$ cat config.mk
export PLATFORM = ihp-sg13g2
export DESIGN_NAME = ascii_rotation_decoder
export DESIGN_NICKNAME = d
export VERILOG_FILES = /design/src/rtl/ascii_rotation_decoder_pkg.sv /design/src/rtl/ascii_rotation_decoder_divmod_digit_step.sv /design/src/rtl/ascii_rotation_decoder.sv
export SDC_FILE = /design/constraint.sdc
export NUM_CORES = 1
export LEC_CHECK = 0
export BUFFER_PORTS_ARGS = -buffer_cell sg13g2_buf_2
export CAP_MARGIN = 20
export CORE_MARGIN = 35
export CORE_UTILIZATION = 56
export DETAILED_ROUTE_END_ITERATION = 16
export GPL_ROUTABILITY_DRIVEN = 0
export PLACE_DENSITY = 0.76
export SLEW_MARGIN = 20
export SYNTH_ARGS = -nofsm -noshare
export SYNTH_HDL_FRONTEND = slang
export SYNTH_HIERARCHICAL = 1
export SYNTH_SLANG_ARGS = --single-unit
$ cat constraint.sdc
create_clock -name clk -period 7.98 [get_ports clk]
set_input_delay 0.399 -clock clk [delete_from_list [all_inputs] [get_ports clk]]
set_output_delay 0.399 -clock clk [all_outputs]
set_load 0.01 [all_outputs]
$ cat src/rtl/ascii_rotation_decoder_pkg.sv
// rtl/ascii_rotation_decoder_pkg.sv - byte constants, parser states and helpers for the rotation decoder
package ascii_rotation_pkg;

  localparam logic [7:0] L_CHAR    = 8'h4C;
  localparam logic [7:0] R_CHAR    = 8'h52;
  localparam logic [7:0] ZERO_CHAR = 8'h30;
  localparam logic [7:0] NINE_CHAR = 8'h39;
  localparam logic [7:0] LF_CHAR   = 8'h0A;
  localparam logic [7:0] CR_CHAR   = 8'h0D;

  typedef enum logic [1:0] {
    EXPECT_DIR = 2'd0,
    DIGITS     = 2'd1,
    DISCARD    = 2'd2
  } state_t;

  // True for ASCII '0'..'9'
  function automatic logic is_digit(input logic [7:0] b);
    return (b >= ZERO_CHAR) && (b <= NINE_CHAR);
  endfunction

  // True for the two direction letters
  function automatic logic is_dir(input logic [7:0] b);
    return (b == L_CHAR) || (b == R_CHAR);
  endfunction

endpackage

$ cat src/rtl/ascii_rotation_decoder_divmod_digit_step.sv
// rtl/ascii_rotation_decoder_divmod_digit_step.sv - one decimal digit of long division by MODULUS
module divmod_digit_step
  #(
    parameter int MODULUS    = 100,
    parameter int REM_WIDTH  = 8,
    parameter int TURN_WIDTH = 16
  )
  (
    input  logic [REM_WIDTH-1:0]  rem_in,
    input  logic [TURN_WIDTH-1:0] turns_in,
    input  logic [3:0]            digit,
    output logic [REM_WIDTH-1:0]  rem_out,
    output logic [TURN_WIDTH-1:0] turns_out,
    output logic                  overflow
  );

  // rem_in*10+9 stays below 10*MODULUS, which fits in REM_WIDTH+4 bits
  localparam int T_W = REM_WIDTH + 4;
  // turns_in*10+9 always fits in TURN_WIDTH+4 bits, so the top nibble flags overflow
  localparam int W_W = TURN_WIDTH + 4;

  logic [T_W-1:0] t;
  logic [3:0]     q;
  logic [W_W-1:0] wide;

  // Shift the partial remainder one decimal place and bring the new digit in
  always_comb begin
    t = T_W'(rem_in) * T_W'(10) + T_W'(digit);
  end

  // Quotient digit by compare ladder: largest k in 0..9 with k*MODULUS <= t
  always_comb begin
    q = 4'd0;
    for (int k = 1; k <= 9; k++) begin
      if (t >= T_W'(k * MODULUS)) begin
        q = 4'(k);
      end
    end
  end

  // New remainder and quotient accumulation with overflow detection
  always_comb begin
    rem_out   = REM_WIDTH'(t - T_W'(q) * T_W'(MODULUS));
    wide      = W_W'(turns_in) * W_W'(10) + W_W'(q);
    turns_out = wide[TURN_WIDTH-1:0];
    overflow  = |wide[W_W-1:TURN_WIDTH];
  end

endmodule

$ cat src/rtl/ascii_rotation_decoder.sv
// rtl/ascii_rotation_decoder.sv - ASCII <L|R><digits>\n line parser with digit-serial divide; CR tolerance under ASCII_ROTATION_DECODER_CRLF_EN
module ascii_rotation_decoder
  import ascii_rotation_pkg::*;
  #(
    parameter int MODULUS    = 100,
    parameter int REM_WIDTH  = 8,
    parameter int TURN_WIDTH = 16,
    parameter int MAX_DIGITS = 6
  )
  (
    input  logic                  clk,
    input  logic                  rst_n,
    input  logic [7:0]            ascii_data,
    input  logic                  ascii_valid,
    output logic                  ascii_ready,
    output logic                  rot_valid,
    input  logic                  rot_ready,
    output logic                  rot_ccw,
    output logic [REM_WIDTH-1:0]  rot_rem,
    output logic [TURN_WIDTH-1:0] rot_turns,
    output logic [REM_WIDTH-1:0]  rot_right,
    output logic                  parse_error
  );

  localparam int CNT_W = $clog2(MAX_DIGITS + 1);

  state_t                state;
  logic                  dir_q;
  logic [REM_WIDTH-1:0]  rem_q;
  logic [TURN_WIDTH-1:0] turns_q;
  logic [CNT_W-1:0]      count_q;

  logic [REM_WIDTH-1:0]  step_rem;
  logic [TURN_WIDTH-1:0] step_turns;
  logic                  step_ovf;
  logic                  accept;
  logic                  cr_skip;
  logic                  is_lf;
  logic [REM_WIDTH-1:0]  ccw_right;

  divmod_digit_step #(
    .MODULUS    (MODULUS),
    .REM_WIDTH  (REM_WIDTH),
    .TURN_WIDTH (TURN_WIDTH)
  ) u_step (
    .rem_in    (rem_q),
    .turns_in  (turns_q),
    .digit     (ascii_data[3:0]),
    .rem_out   (step_rem),
    .turns_out (step_turns),
    .overflow  (step_ovf)
  );

  // Any byte stalls while an unconsumed record sits in the output register
  assign ascii_ready = !rot_valid || rot_ready;
  assign accept      = ascii_valid && ascii_ready;
  assign is_lf       = (ascii_data == LF_CHAR);

`ifdef ASCII_ROTATION_DECODER_CRLF_EN
  assign cr_skip = (ascii_data == CR_CHAR);
`else
  assign cr_skip = 1'b0;
`endif

  // MODULUS - rem; when MODULUS == 2**REM_WIDTH the truncated constant is 0 and the wrap still gives the right value
  assign ccw_right = (rem_q == '0) ? '0 : (REM_WIDTH'(MODULUS) - rem_q);

  // Parser FSM, digit accumulators and registered record/error outputs
  always_ff @(posedge clk or negedge rst_n) begin
    if (!rst_n) begin
      state       <= EXPECT_DIR;
      dir_q       <= 1'b0;
      rem_q       <= '0;
      turns_q     <= '0;
      count_q     <= '0;
      rot_valid   <= 1'b0;
      rot_ccw     <= 1'b0;
      rot_rem     <= '0;
      rot_turns   <= '0;
      rot_right   <= '0;
      parse_error <= 1'b0;
    end else begin
      parse_error <= 1'b0;
      if (rot_valid && rot_ready) begin
        rot_valid <= 1'b0;
      end
      if (accept) begin
        case (state)
          EXPECT_DIR: begin
            if (is_dir(ascii_data)) begin
              dir_q   <= (ascii_data == L_CHAR);
              rem_q   <= '0;
              turns_q <= '0;
              count_q <= '0;
              state   <= DIGITS;
            end else if (is_lf || cr_skip) begin
              state <= EXPECT_DIR;
            end else begin
              parse_error <= 1'b1;
              state       <= DISCARD;
            end
          end
          DIGITS: begin
            if (is_digit(ascii_data)) begin
              if ((count_q == CNT_W'(MAX_DIGITS)) || step_ovf) begin
                parse_error <= 1'b1;
                state       <= DISCARD;
              end else begin
                rem_q   <= step_rem;
                turns_q <= step_turns;
                count_q <= count_q + 1'b1;
              end
            end else if (is_lf) begin
              if (count_q == '0) begin
                parse_error <= 1'b1;
              end else begin
                // Overrides the drain above, so drain-and-reload leaves no bubble
                rot_valid <= 1'b1;
                rot_ccw   <= dir_q;
                rot_rem   <= rem_q;
                rot_turns <= turns_q;
                rot_right <= dir_q ? ccw_right : rem_q;
              end
              state <= EXPECT_DIR;
            end else if (cr_skip) begin
              state <= DIGITS;
            end else begin
              parse_error <= 1'b1;
              state       <= DISCARD;
            end
          end
          DISCARD: begin
            if (is_lf) begin
              state <= EXPECT_DIR;
            end
          end
          default: begin
            state <= EXPECT_DIR;
          end
        endcase
      end
    end
  end

endmodule

# == Yosys cells after proc, flatten, opt, wreduce, memory -nomap -nowiden ==
# Index checks and enable logic that the tools add are counted.
# W data, S select, Z words.
# totals
word_cells,102
register_bits,65
in_bits,12
out_inout_bits,36
# classes
n_reduce_logical,16
n_addsub,5
multipliers,3
order_cmp,11
eq_ne,11
bitwise,2
mux,43
# ops
cell,n
$ge A12 B10 Y1 const B,4
$mux W16,3
$mux W8,5
$ge A12 B9 Y1 const B,3
$pmux W16 S2,1
$mux W3,7
$add A20 B4 Y20,1
$mul A16 B3 Y19 const B,1
$eq A8 B7 Y1 const B,2
$pmux W8 S2,1
$mux W1,14
$mux W2,7
$add A12 B4 Y12,1
$ge A12 B7 Y1 const B,1
$ge A12 B8 Y1 const B,1
$mul A8 B3 Y11 const B,1
$reduce_and A5 Y1,2
$eq A8 B4 Y1 const B,1
$ge A8 B6 Y1 const B,1
$le A8 B6 Y1 const B,1
$logic_not A8 Y1,1
$mux W4,2
$ne A2 B2 Y1 const B,4
$sub A7 B8 Y8 const A,1
19 further kinds,25

# == Logic depth before layout (Yosys ltp) ==
# Gate-level depths: netlist of the first run.
# logic_depth
word_depth,19
mapped_depth,23
mapped_depth_nobuf,18

# == Cells and area by module ==
# The synthesis of the first run kept the hierarchy.
# modules_own_cells
module,seq_area_each_um2,instances,area_per_inst_um2,cells_per_inst
ascii_rotation_decoder,3135.3,1,5341.6,274
divmod_digit_step,0.0,1,5143.3,480

# == Worst setup path before layout of the first run ==
# OpenSTA, ideal clock, no wires.
# synth_path
kind,register to register
startpoint,register rem_q[2]
endpoint,register rem_q[2]
n_path_buf,4
setup_ps,128
path_stages_with_launch,23
arrival_ps,2721
slack_ps,5131
required_time_ps,7852
synth_period_minus_slack_ps,2849
path_cell_list,dfrbpq_1 -> buf_16 -> buf_16 -> and2_2 -> nand4_1 -> o21ai_1 -> xnor2_1 -> nand2_2 -> nor2_2 -> o21ai_1 -> a221oi_1 -> o21ai_1 -> nor2_2 -> nand4_1 -> nor2_2 -> a21o_1 -> a21o_1 -> nand2_1 -> nand3_1 -> buf_4 -> buf_8 -> nand2_2 -> o21ai_1
# synth_between
elab_chain_cells,17
elab_cells_between_ends,30
cone_classes,3 x add/sub; 2 x mul; 9 x order compare; 1 x eq/ne; 12 x mux; 3 x reduce/logical
# synth_lines
element,line,text
start: declaration,ascii_rotation_decoder.sv:29,logic [REM_WIDTH-1:0] rem_q;
start signal: assignment,ascii_rotation_decoder.sv:109,rem_q <= step_rem;
$mul A8 B3 Y11 (*),ascii_rotation_decoder_divmod_digit_step.sv:28,t = T_W'(rem_in) * T_W'(10) + T_W'(digit);
$add A12 B4 Y12 (*),ascii_rotation_decoder_divmod_digit_step.sv:28,
$ge A12 B7 Y1,ascii_rotation_decoder_divmod_digit_step.sv:35,if (t >= T_W'(k * MODULUS)) begin
$mux W1,ascii_rotation_decoder_divmod_digit_step.sv:35,
$mux W2 (2 in a row),ascii_rotation_decoder_divmod_digit_step.sv:35,
$mux W3 (4 in a row),ascii_rotation_decoder_divmod_digit_step.sv:35,
$mux W4,ascii_rotation_decoder_divmod_digit_step.sv:35,
$mux W4 (*),ascii_rotation_decoder_divmod_digit_step.sv:35,
$add A20 B4 Y20 (*),ascii_rotation_decoder_divmod_digit_step.sv:44,wide = W_W'(turns_in) * W_W'(10) + W_W'(q);
$reduce_or A4 Y1 (*),ascii_rotation_decoder_divmod_digit_step.sv:46,overflow = |wide[W_W-1:TURN_WIDTH];
named net step_ovf,ascii_rotation_decoder.sv:35,logic step_ovf;
$logic_or A1 B1 Y1 (*),ascii_rotation_decoder.sv:105,if ((count_q == CNT_W'(MAX_DIGITS)) || step_ovf) begin
$ne A2 B2 Y1 (no source line) (*),-,
$reduce_and A5 Y1 (no source line) (*),-,
# The timed path passes the listed nets; every way through them passes the cells marked *. The select of a mux whose other input is x is not followed.
# A chain may end at the register's enable or synchronous reset.

# == Worst setup path after layout of the first run ==
# layout_path
startpoint,register rem_q[0]
endpoint,register turns_q[5]
# layout_between
elab_chain_cells,17
elab_cells_between_ends,28
cone_classes,2 x add/sub; 1 x mul; 9 x order compare; 1 x eq/ne; 12 x mux; 3 x reduce/logical
# layout_lines
element,line,text
$mul A8 B3 Y11 (*),ascii_rotation_decoder_divmod_digit_step.sv:28,
$add A12 B4 Y12 (*),ascii_rotation_decoder_divmod_digit_step.sv:28,
$ge A12 B7 Y1,ascii_rotation_decoder_divmod_digit_step.sv:35,
$mux W1,ascii_rotation_decoder_divmod_digit_step.sv:35,
$mux W2 (2 in a row),ascii_rotation_decoder_divmod_digit_step.sv:35,
$mux W3 (4 in a row),ascii_rotation_decoder_divmod_digit_step.sv:35,
$mux W4,ascii_rotation_decoder_divmod_digit_step.sv:35,
$mux W4 (*),ascii_rotation_decoder_divmod_digit_step.sv:35,
$add A20 B4 Y20 (*),ascii_rotation_decoder_divmod_digit_step.sv:44,
$reduce_or A4 Y1 (*),ascii_rotation_decoder_divmod_digit_step.sv:46,
named net step_ovf,ascii_rotation_decoder.sv:35,
$logic_or A1 B1 Y1 (*),ascii_rotation_decoder.sv:105,
$ne A2 B2 Y1 (no source line) (*),-,
$reduce_and A5 Y1 (no source line) (*),-,
end signal: assignment,ascii_rotation_decoder.sv:110,turns_q <= step_turns;
end: declaration,ascii_rotation_decoder.sv:30,logic [TURN_WIDTH-1:0] turns_q;
# Marked as above.

==> PnR_summary.wiki, run 1 <==
{| class="wikitable"
! Metric !! Value
|-
| Outcome || finished with violations
|-
| Failing checks || max-fanout violations
|-
| Leak Pwr || about 500 nW
|-
| Count of placed standard cells in the final layout, fillers left out || around 830
|-
| Setup Skew || slightly below 0.01 ns
|-
| Metal3 routing resource usage after global routing || 9.949%
|-
| Root buffer cell || sg13g2_buf_4
|-
| Top cell family by delay on the critical path || compound AO/OA/AOI/OAI gates
|-
| WL Metal2 || 10.54 mm
|-
| Die X-Extent || a little over 200 um
|-
| Antenna Violating Nets Remaining || 0
|-
| Distinct cells, synth || 40
|-
| Required time of the critical path || 8.18 ns
|-
| Number of setup violations in the final report || 0
|-
| Routed len/inst || 24.95 um
|-
| Category of the worst setup path capture point || flip-flop
|-
| Die Area || 0.04278 sq mm
|-
| Type of the worst setup path || reg -> reg
|-
| First-pass GRT wire length || between 30 and 40 mm
|-
| Pins over their fanout limit || 1
|-
| Buffers plus inverters on the worst setup path || 5
|-
| Share of the synthesized area in the top cell type || about 30%
|-
| Metal2 demand-to-capacity share in global routing || approximately 16%
|-
| Worst-skew pair later-pin latency || 0.33 ns
|-
| Pin count of the biggest net entering global routing || 17
|-
| Worst VDD drop || between 2 and 2.5 mV
|-
| Worst R2R Start || rem_q[0]
|-
| Relative slew margins || 82.16%
|-
| Routed vias || between 5000 and 6000
|-
| P per Cell Area || about 65 mW/mm^2
|-
| Tapcell Cnt || 0
|-
| Biggest fanout along the worst timing path || 8
|-
| Layout filler cell count || 950
|-
| Detailed-routing iteration count for the pre-antenna-repair pass || 4
|-
| Achievable Freq || 0.2439 GHz
|-
| Inserted Diodes || 0
|-
| Number of global-route vias before repair || ~5400
|-
| Total congestion overflow after global routing || 0
|-
| Dominant cell type by count on the critical path || sg13g2_buf_1
|-
| TritonCTS buffer count || 17
|-
| Mean cell area of the mapped netlist || roughly 14 sq um
|-
| Busiest metal layer after global routing || Metal2
|-
| Total negative slack || 0 ns
|-
| Measured slew at the worst slew-check pin || approximately 0.45 ns
|-
| Total routed wirelength || roughly 21 mm
|-
| Final Max Tran Viols || 0
|-
| Area used by multi-input combinational logic || 0.006223 sq mm
|-
| Most frequent cells in the layout || sg13g2_o21ai_1 (88), sg13g2_buf_1 (68), sg13g2_dfrbpq_1 (64)
|-
| Metal4 track demand over resource || less than 1%
|-
| Period utilisation layout || 51.37%
|-
| Worst stage delay on the critical path || between 0.4 and 0.5 ns
|-
| Post-DP HPWL || around 17 mm
|-
| Layout overhead on the synthesized area || 4.551%
|-
| Combined global-route utilization of all metal layers || roughly 6.4%
|-
| Initial detailed-routing violation count || 412
|-
| Most common cell after layout, fill and taps aside || sg13g2_o21ai_1
|-
| Post-CTS setup buffer count || 0
|-
| Largest area contributor in the synthesized netlist || sg13g2_dfrbpq_1
|-
| Num ports || 48
|-
| Dominant synthesized flop cell || sg13g2_dfrbpq_1
|-
| Post-layout min period || just over 4 ns
|-
| Core Rows || 35
|-
| Metal4 routed wirelength || roughly 1.2 mm
|-
| CP Cell Sequence || buf_1 > buf_1 > buf_1 > a21o_1 > nand3_1 > a221oi_1 > nor2_1 > a221oi_1 > or2_1 > o21ai_1 > a221oi_1 > o21ai_1 > nor2_2 > nand4_1 > nor2_2 > a21o_1 > a21o_1 > nand2_1 > nand3_1 > buf_1 > buf_1 > nand2_1 > o21ai_1
|-
| Syn Std Cell Area || ~0.010 sq mm
|-
| Final nets || roughly 840
|-
| Warning count from the yosys run || 4
|-
| Number of antenna violations at the first check in global routing || 0
|-
| Count of maximum capacitance violations || 0
|-
| TritonCTS clock tree || built
|-
| Worst hold path type || in -> reg
|-
| Cts-stage hold buffer count || 0
|-
| Synthesized net count || ~770
|-
| Timing startpoint of the critical path || rem_q[0]
|-
| Slowest CP cell || sg13g2_a221oi_1
|-
| Number of DRC violations after detailed routing || 0
|-
| Initial core utilization || between 50% and 60%
|-
| Slack of the worst reg-to-reg path || 3.88 ns
|-
| Arrival time at the worst endpoint || ~4.3 ns
|-
| Routed Metal3 length || around 9 mm
|-
| Longest Clk Path Bufs || 2
|-
| Sequential fraction of the synthesis area || 29.90%
|-
| PortBufs || 47
|-
| CTS resizes || 0
|-
| Core ar. || roughly 0.018 sq mm
|-
| Placed instance count || 812
|-
| Fraction of layout instances using a drive strength above 1 || a little under an eighth
|-
| Number of clock sinks || 64
|-
| Clock-pin slew on the worst setup and hold paths || approximately 0.03 ns
|-
| Height of the die || between 200 and 250 um
|-
| Number of instances in the synthesized netlist || between 700 and 800
|-
| H-Tree Level Count || 4
|-
| Fin. Hold Viols || 0
|-
| Worst setup SP type || flip-flop
|-
| Post-DR vias/cell || ~6.7
|-
| Min-Delay Startpoint || ascii_data[0]
|-
| Largest cells by area after synthesis || sg13g2_dfrbpq_1 (30%), sg13g2_o21ai_1 (7.6%), sg13g2_xnor2_1 (6.6%)
|-
| Setup repair after global routing missed its margin || false
|-
| Register bit count reported by yosys || between 60 and 70
|-
| Sequential cell area || between 0.003 and 0.004 sq mm
|}
==> where the power goes <==
group / switching [mW] / internal [mW]
combinational: 0.0241 / 0.0138
sequential: 0.00320 / 0.438
clock: 0.0869 / 0.151
==> path summary, 6_finish.rpt <==
kind / to / cells after the start
hold / removal: rem_q[0] / 3
hold reg to reg: rem_q[7] / 2
min in group asynchronous: rem_q[1] / 1
setup reg to reg: turns_q[5] / 23
setup / recovery: turns_q[5] / 23
max in group asynchronous: rot_turns[3] / 4
==> registers in the layout, indices dropped and copies added (netlist names) <==
signal       flops
rot_turns       16
turns_q         16
rem_q            8
rot_right        8
rot_rem          7
count_q          3
state            2
dir_q            1
parse_error      1
rot_ccw          1
rot_valid        1
==> cell type report <==
cell class / instances / area share [%]
timing repair buffer: 115 / 8.391
sequential: 64 / 28.60
clock buffer: 17 / 3.575
multi-input combinational: 580 / 56.77
inverter: 53 / 2.665
==> kinds of logic (layout without fill, tap and decap cells) <==
group	count (synthesis)	count (layout)	synth area share, %
DFF	64	64	29.90
AOI/OAI and AO/OA	191	191	18.30
buffers and inverters	110	185	10.75
muxes	38	38	6.766
and+or+nand+nor	280	280	24.45
xor gates and xnor gates	71	71	9.829
==> per-layer routing <==
layer   vias to the layer above  share of wire (%)
Metal5                        -               0.32
Metal4                        9                5.6
Metal3                      227                 43
Metal2                     2572                 51
Metal1                     2785                  -
==> synthesized netlist by cell type (all sizes together) (5+ instances only) <==
master	n
nor2	61
xnor2	48
and2	19
buf	57
a21oi	52
nand3	28
and4	5
dfrbpq	64
and3	6
xor2	23
nand2	75
nand2b	11
inv	53
o21ai	88
or2	11
or3	10
a221oi	14
a21o	21
mux2	37
a22oi	16
nor4	9
nand3b	7
nor3	8
nor2b	16
nand4	13
==> through the flow <==
| stage | hold WS, ns | cell area (sq um) | util, % | power (mW) | worst slack, ns |
|---|---|---|---|---|---|
| floorplan | 0.2704 | 10490 | - | 0.4724 | 5.131 |
| global placement | 0.2846 | 10570 | 58.61 | 0.4819 | 4.105 |
| detailed placement | 0.2885 | 10570 | 58.61 | 0.4834 | 3.948 |
| CTS | 0.2847 | 10960 | 60.78 | 0.7208 | 3.943 |
| global route | 0.2822 | 10960 | 60.78 | 0.7367 | 3.411 |
| finish | 0.2893 | 10960 | 60.78 | 0.7177 | 3.881 |
==> tightest hold or removal path, stage by stage <==
cell and delay [ns]:
sg13g2_buf_2 0.07, sg13g2_inv_1 0.04, sg13g2_o21ai_1 0.07
Note: power is estimated with default switching activity, not from simulation.
==> run 2: changes to the inputs <==
==> constraint.sdc (replaced) <==
create_clock -name clk -period 4.05 [get_ports clk]
set_input_delay 0.2025 -clock clk [delete_from_list [all_inputs] [get_ports clk]]
set_output_delay 0.2025 -clock clk [all_outputs]
set_load 0.01 [all_outputs]
==> PnR_summary.wiki, run 2 (synthesis gave the netlist of run 1 again) <==
{| class="wikitable"
! Metric !! Value
|-
| Outcome || finished with violations
|-
| Failing checks || max-fanout violations
|-
| Initial detailed-routing violation count || 376
|-
| Biggest fanout along the worst timing path || 8
|-
| Pins over their fanout limit || 1
|-
| Number of setup violations in the final report || 0
|-
| Core Rows || 35
|-
| Clock-pin slew on the worst setup and hold paths || 0.03 ns
|-
| Number of DRC violations after detailed routing || 0
|-
| Number of antenna violations at the first check in global routing || 0
|-
| Tapcell Cnt || 0
|-
| Setup Skew || a little over 0.006 ns
|-
| Type of the worst setup path || reg -> reg
|-
| Routed Metal3 length || about 9.1 mm
|-
| Post-DP HPWL || ~16 mm
|-
| Most common cell after layout, fill and taps aside || sg13g2_o21ai_1
|-
| Number of global-route vias before repair || around 5300
|-
| Die X-Extent || roughly 210 um
|-
| Worst reg2reg endpoint || rem_q[1]
|-
| Worst R2R Start || rem_q[2]
|-
| Pin count of the biggest net entering global routing || 17
|-
| Area used by multi-input combinational logic || about 0.0062 sq mm
|-
| Setup repair after global routing missed its margin || false
|-
| Arrival time at the worst endpoint || between 3 and 4 ns
|-
| Root buffer cell || sg13g2_buf_4
|-
| First-pass GRT wire length || between 30 and 40 mm
|-
| Internal power || 1.188 mW
|-
| Final Max Tran Viols || 0
|-
| Logic depth of the worst register-to-register path || 21
|-
| Total negative slack || 0 ns
|-
| Measured slew at the worst slew-check pin || around 0.33 ns
|-
| Proportion of power drawn by the clock network || 33.4%
|-
| Height of the die || just over 200 um
|-
| Most frequent cells in the layout || sg13g2_o21ai_1 (88), sg13g2_buf_1 (68), sg13g2_dfrbpq_1 (64)
|-
| Relative slew margins || 86.94%
|-
| Cts-stage hold buffer count || 0
|-
| Routed len/inst || 24.70 um
|-
| Final worst setup slack || about 0.35 ns
|-
| Slack of the worst reg-to-reg path || around 0.35 ns
|-
| Logic gate share of total power || 5.3%
|-
| Layout overhead on the synthesized area || 4.724%
|-
| Number of clock sinks || 64
|-
| Utilization after layout || about 61%
|-
| TritonCTS buffer count || 17
|-
| Count of maximum capacitance violations || 0
|-
| Category of the worst setup path capture point || flip-flop
|-
| Worst VDD drop || ~1.7 mV
|-
| Worst hold path type || in -> reg
|-
| Layout filler cell count || around 950
|-
| Fin. Hold Viols || 0
|-
| Post-DR vias/cell || around 6.7
|-
| Total congestion overflow after global routing || 0
|-
| Antenna Violating Nets Remaining || 0
|-
| Sequential share of power || between 60% and 70%
|-
| Worst setup timing slack at the placement stage || 0.3977 ns
|-
| P per Cell Area || roughly 130 mW/mm^2
|-
| PortBufs || 47
|-
| Leak Pwr || 501.8 nW
|-
| Worst Hold Endpoint || rem_q[0]
|-
| Metal4 routed wirelength || a little under 900 um
|-
| Min-Delay Startpoint || ascii_data[0]
|-
| Period utilisation layout || between 90 and 100%
|-
| H-Tree Level Count || 4
|-
| WL Metal2 || between 10 and 15 mm
|-
| Achievable Freq || about 0.27 GHz
|-
| P_sw || 0.2313 mW
|-
| Num ports || 48
|-
| Final hold slack || a little under 0.09 ns
|-
| Number of cells traversed by the worst hold path || 3
|-
| Inserted Diodes || 0
|-
| Worst setup SP type || flip-flop
|-
| Post-layout min period || 3.696 ns
|-
| Routed vias || approximately 5500
|-
| Detailed-routing iteration count for the pre-antenna-repair pass || 5
|-
| Core ar. || 0.01804 sq mm
|-
| Fraction of layout instances using a drive strength above 1 || around an eighth
|-
| Final nets || 845
|-
| Longest Clk Path Bufs || 2
|-
| Switching part of the total || between 10% and 20%
|-
| TritonCTS clock tree || built
|-
| Initial core utilization || between 50 and 60%
|-
| Total routed wirelength || around 20 mm
|-
| Required time of the critical path || around 4.2 ns
|-
| Sequential cell area || ~0.0031 sq mm
|-
| Worst-skew pair later-pin latency || 0.33 ns
|-
| Die Area || between 0.04 and 0.05 sq mm
|-
| CTS resizes || 0
|-
| Top Registers || rot_turns: 16 flops, turns_q: 16 flops
|-
| Combined global-route utilization of all metal layers || about 6.3%
|-
| Post-CTS setup buffer count || 0
|}
==> run 2: final cells by class <==
class	instances	share of cell area, %
clock buffers	17	3.569
inverters	53	2.660
multi-input cells	580	56.68
flip-flops and latches	64	28.55
repair buffers	117	8.543
==> run 2: worst max path at each step <==
| stage | to | slack [ns] | cells after the start | start |
|---|---|---|---|---|
| after detailed placement | rem_q[0] | 0.40 | 20 | rem_q[2] |
| after global routing | rem_q[0] | 0.04 | 21 | rem_q[2] |
| final | rem_q[1] | 0.35 | 21 | rem_q[2] |
| after CTS | rem_q[0] | 0.37 | 20 | rem_q[2] |
| after global placement | rem_q[2] | 0.62 | 21 | rem_q[2] |
| after floorplan | rem_q[2] | 1.20 | 22 | rem_q[2] |
==> run 2: per-layer routing <==
metal	global-route usage [%]	share of wire, %	vias to the layer above
Metal5	0	0.0049	-
Metal4	0.08208	4.3	2
Metal2	15.78	51	2560
Metal3	9.949	44	198
Metal1	-	-	2784
==> run 2: critical path, cell delays in order (launching register included) <==
cell and delay (ns):
sg13g2_dfrbpq_1 0.20, sg13g2_buf_1 0.14, sg13g2_buf_1 0.17, sg13g2_o21ai_1 0.12, sg13g2_nand3_1 0.13, sg13g2_a21o_1 0.17
sg13g2_and2_1 0.16, sg13g2_nor4_1 0.27, sg13g2_o21ai_1 0.12, sg13g2_a21o_1 0.14, sg13g2_a221oi_1 0.29, sg13g2_o21ai_1 0.25
sg13g2_nor2_2 0.15, sg13g2_nand4_1 0.21, sg13g2_nor2_2 0.11, sg13g2_a21o_1 0.13, sg13g2_a21o_1 0.10, sg13g2_nand2_1 0.13
sg13g2_nand3_1 0.17, sg13g2_buf_1 0.27, sg13g2_nand2_2 0.09, sg13g2_o21ai_1 0.05
==> run 2: power by group through the flow <==
stage / combinational, mW / sequential, mW / clock (mW)
after floorplan: 0.0535 / 0.877 / 0
after global placement: 0.0717 / 0.878 / 0
after detailed placement: 0.0740 / 0.878 / 0
after CTS: 0.0745 / 0.869 / 0.479
after global routing: 0.0827 / 0.870 / 0.501
final: 0.0757 / 0.870 / 0.474
==> run 2: per-stage QoR <==
step,cells,power (mW),area (sq um)
2_1_floorplan,754,0.9306,10490
3_3_place_gp,812,0.9494,10570
3_5_place_dp,812,0.9521,10570
4_1_cts,829,1.423,10960
5_1_grt,831,1.454,10980
6_report,831,1.420,10980
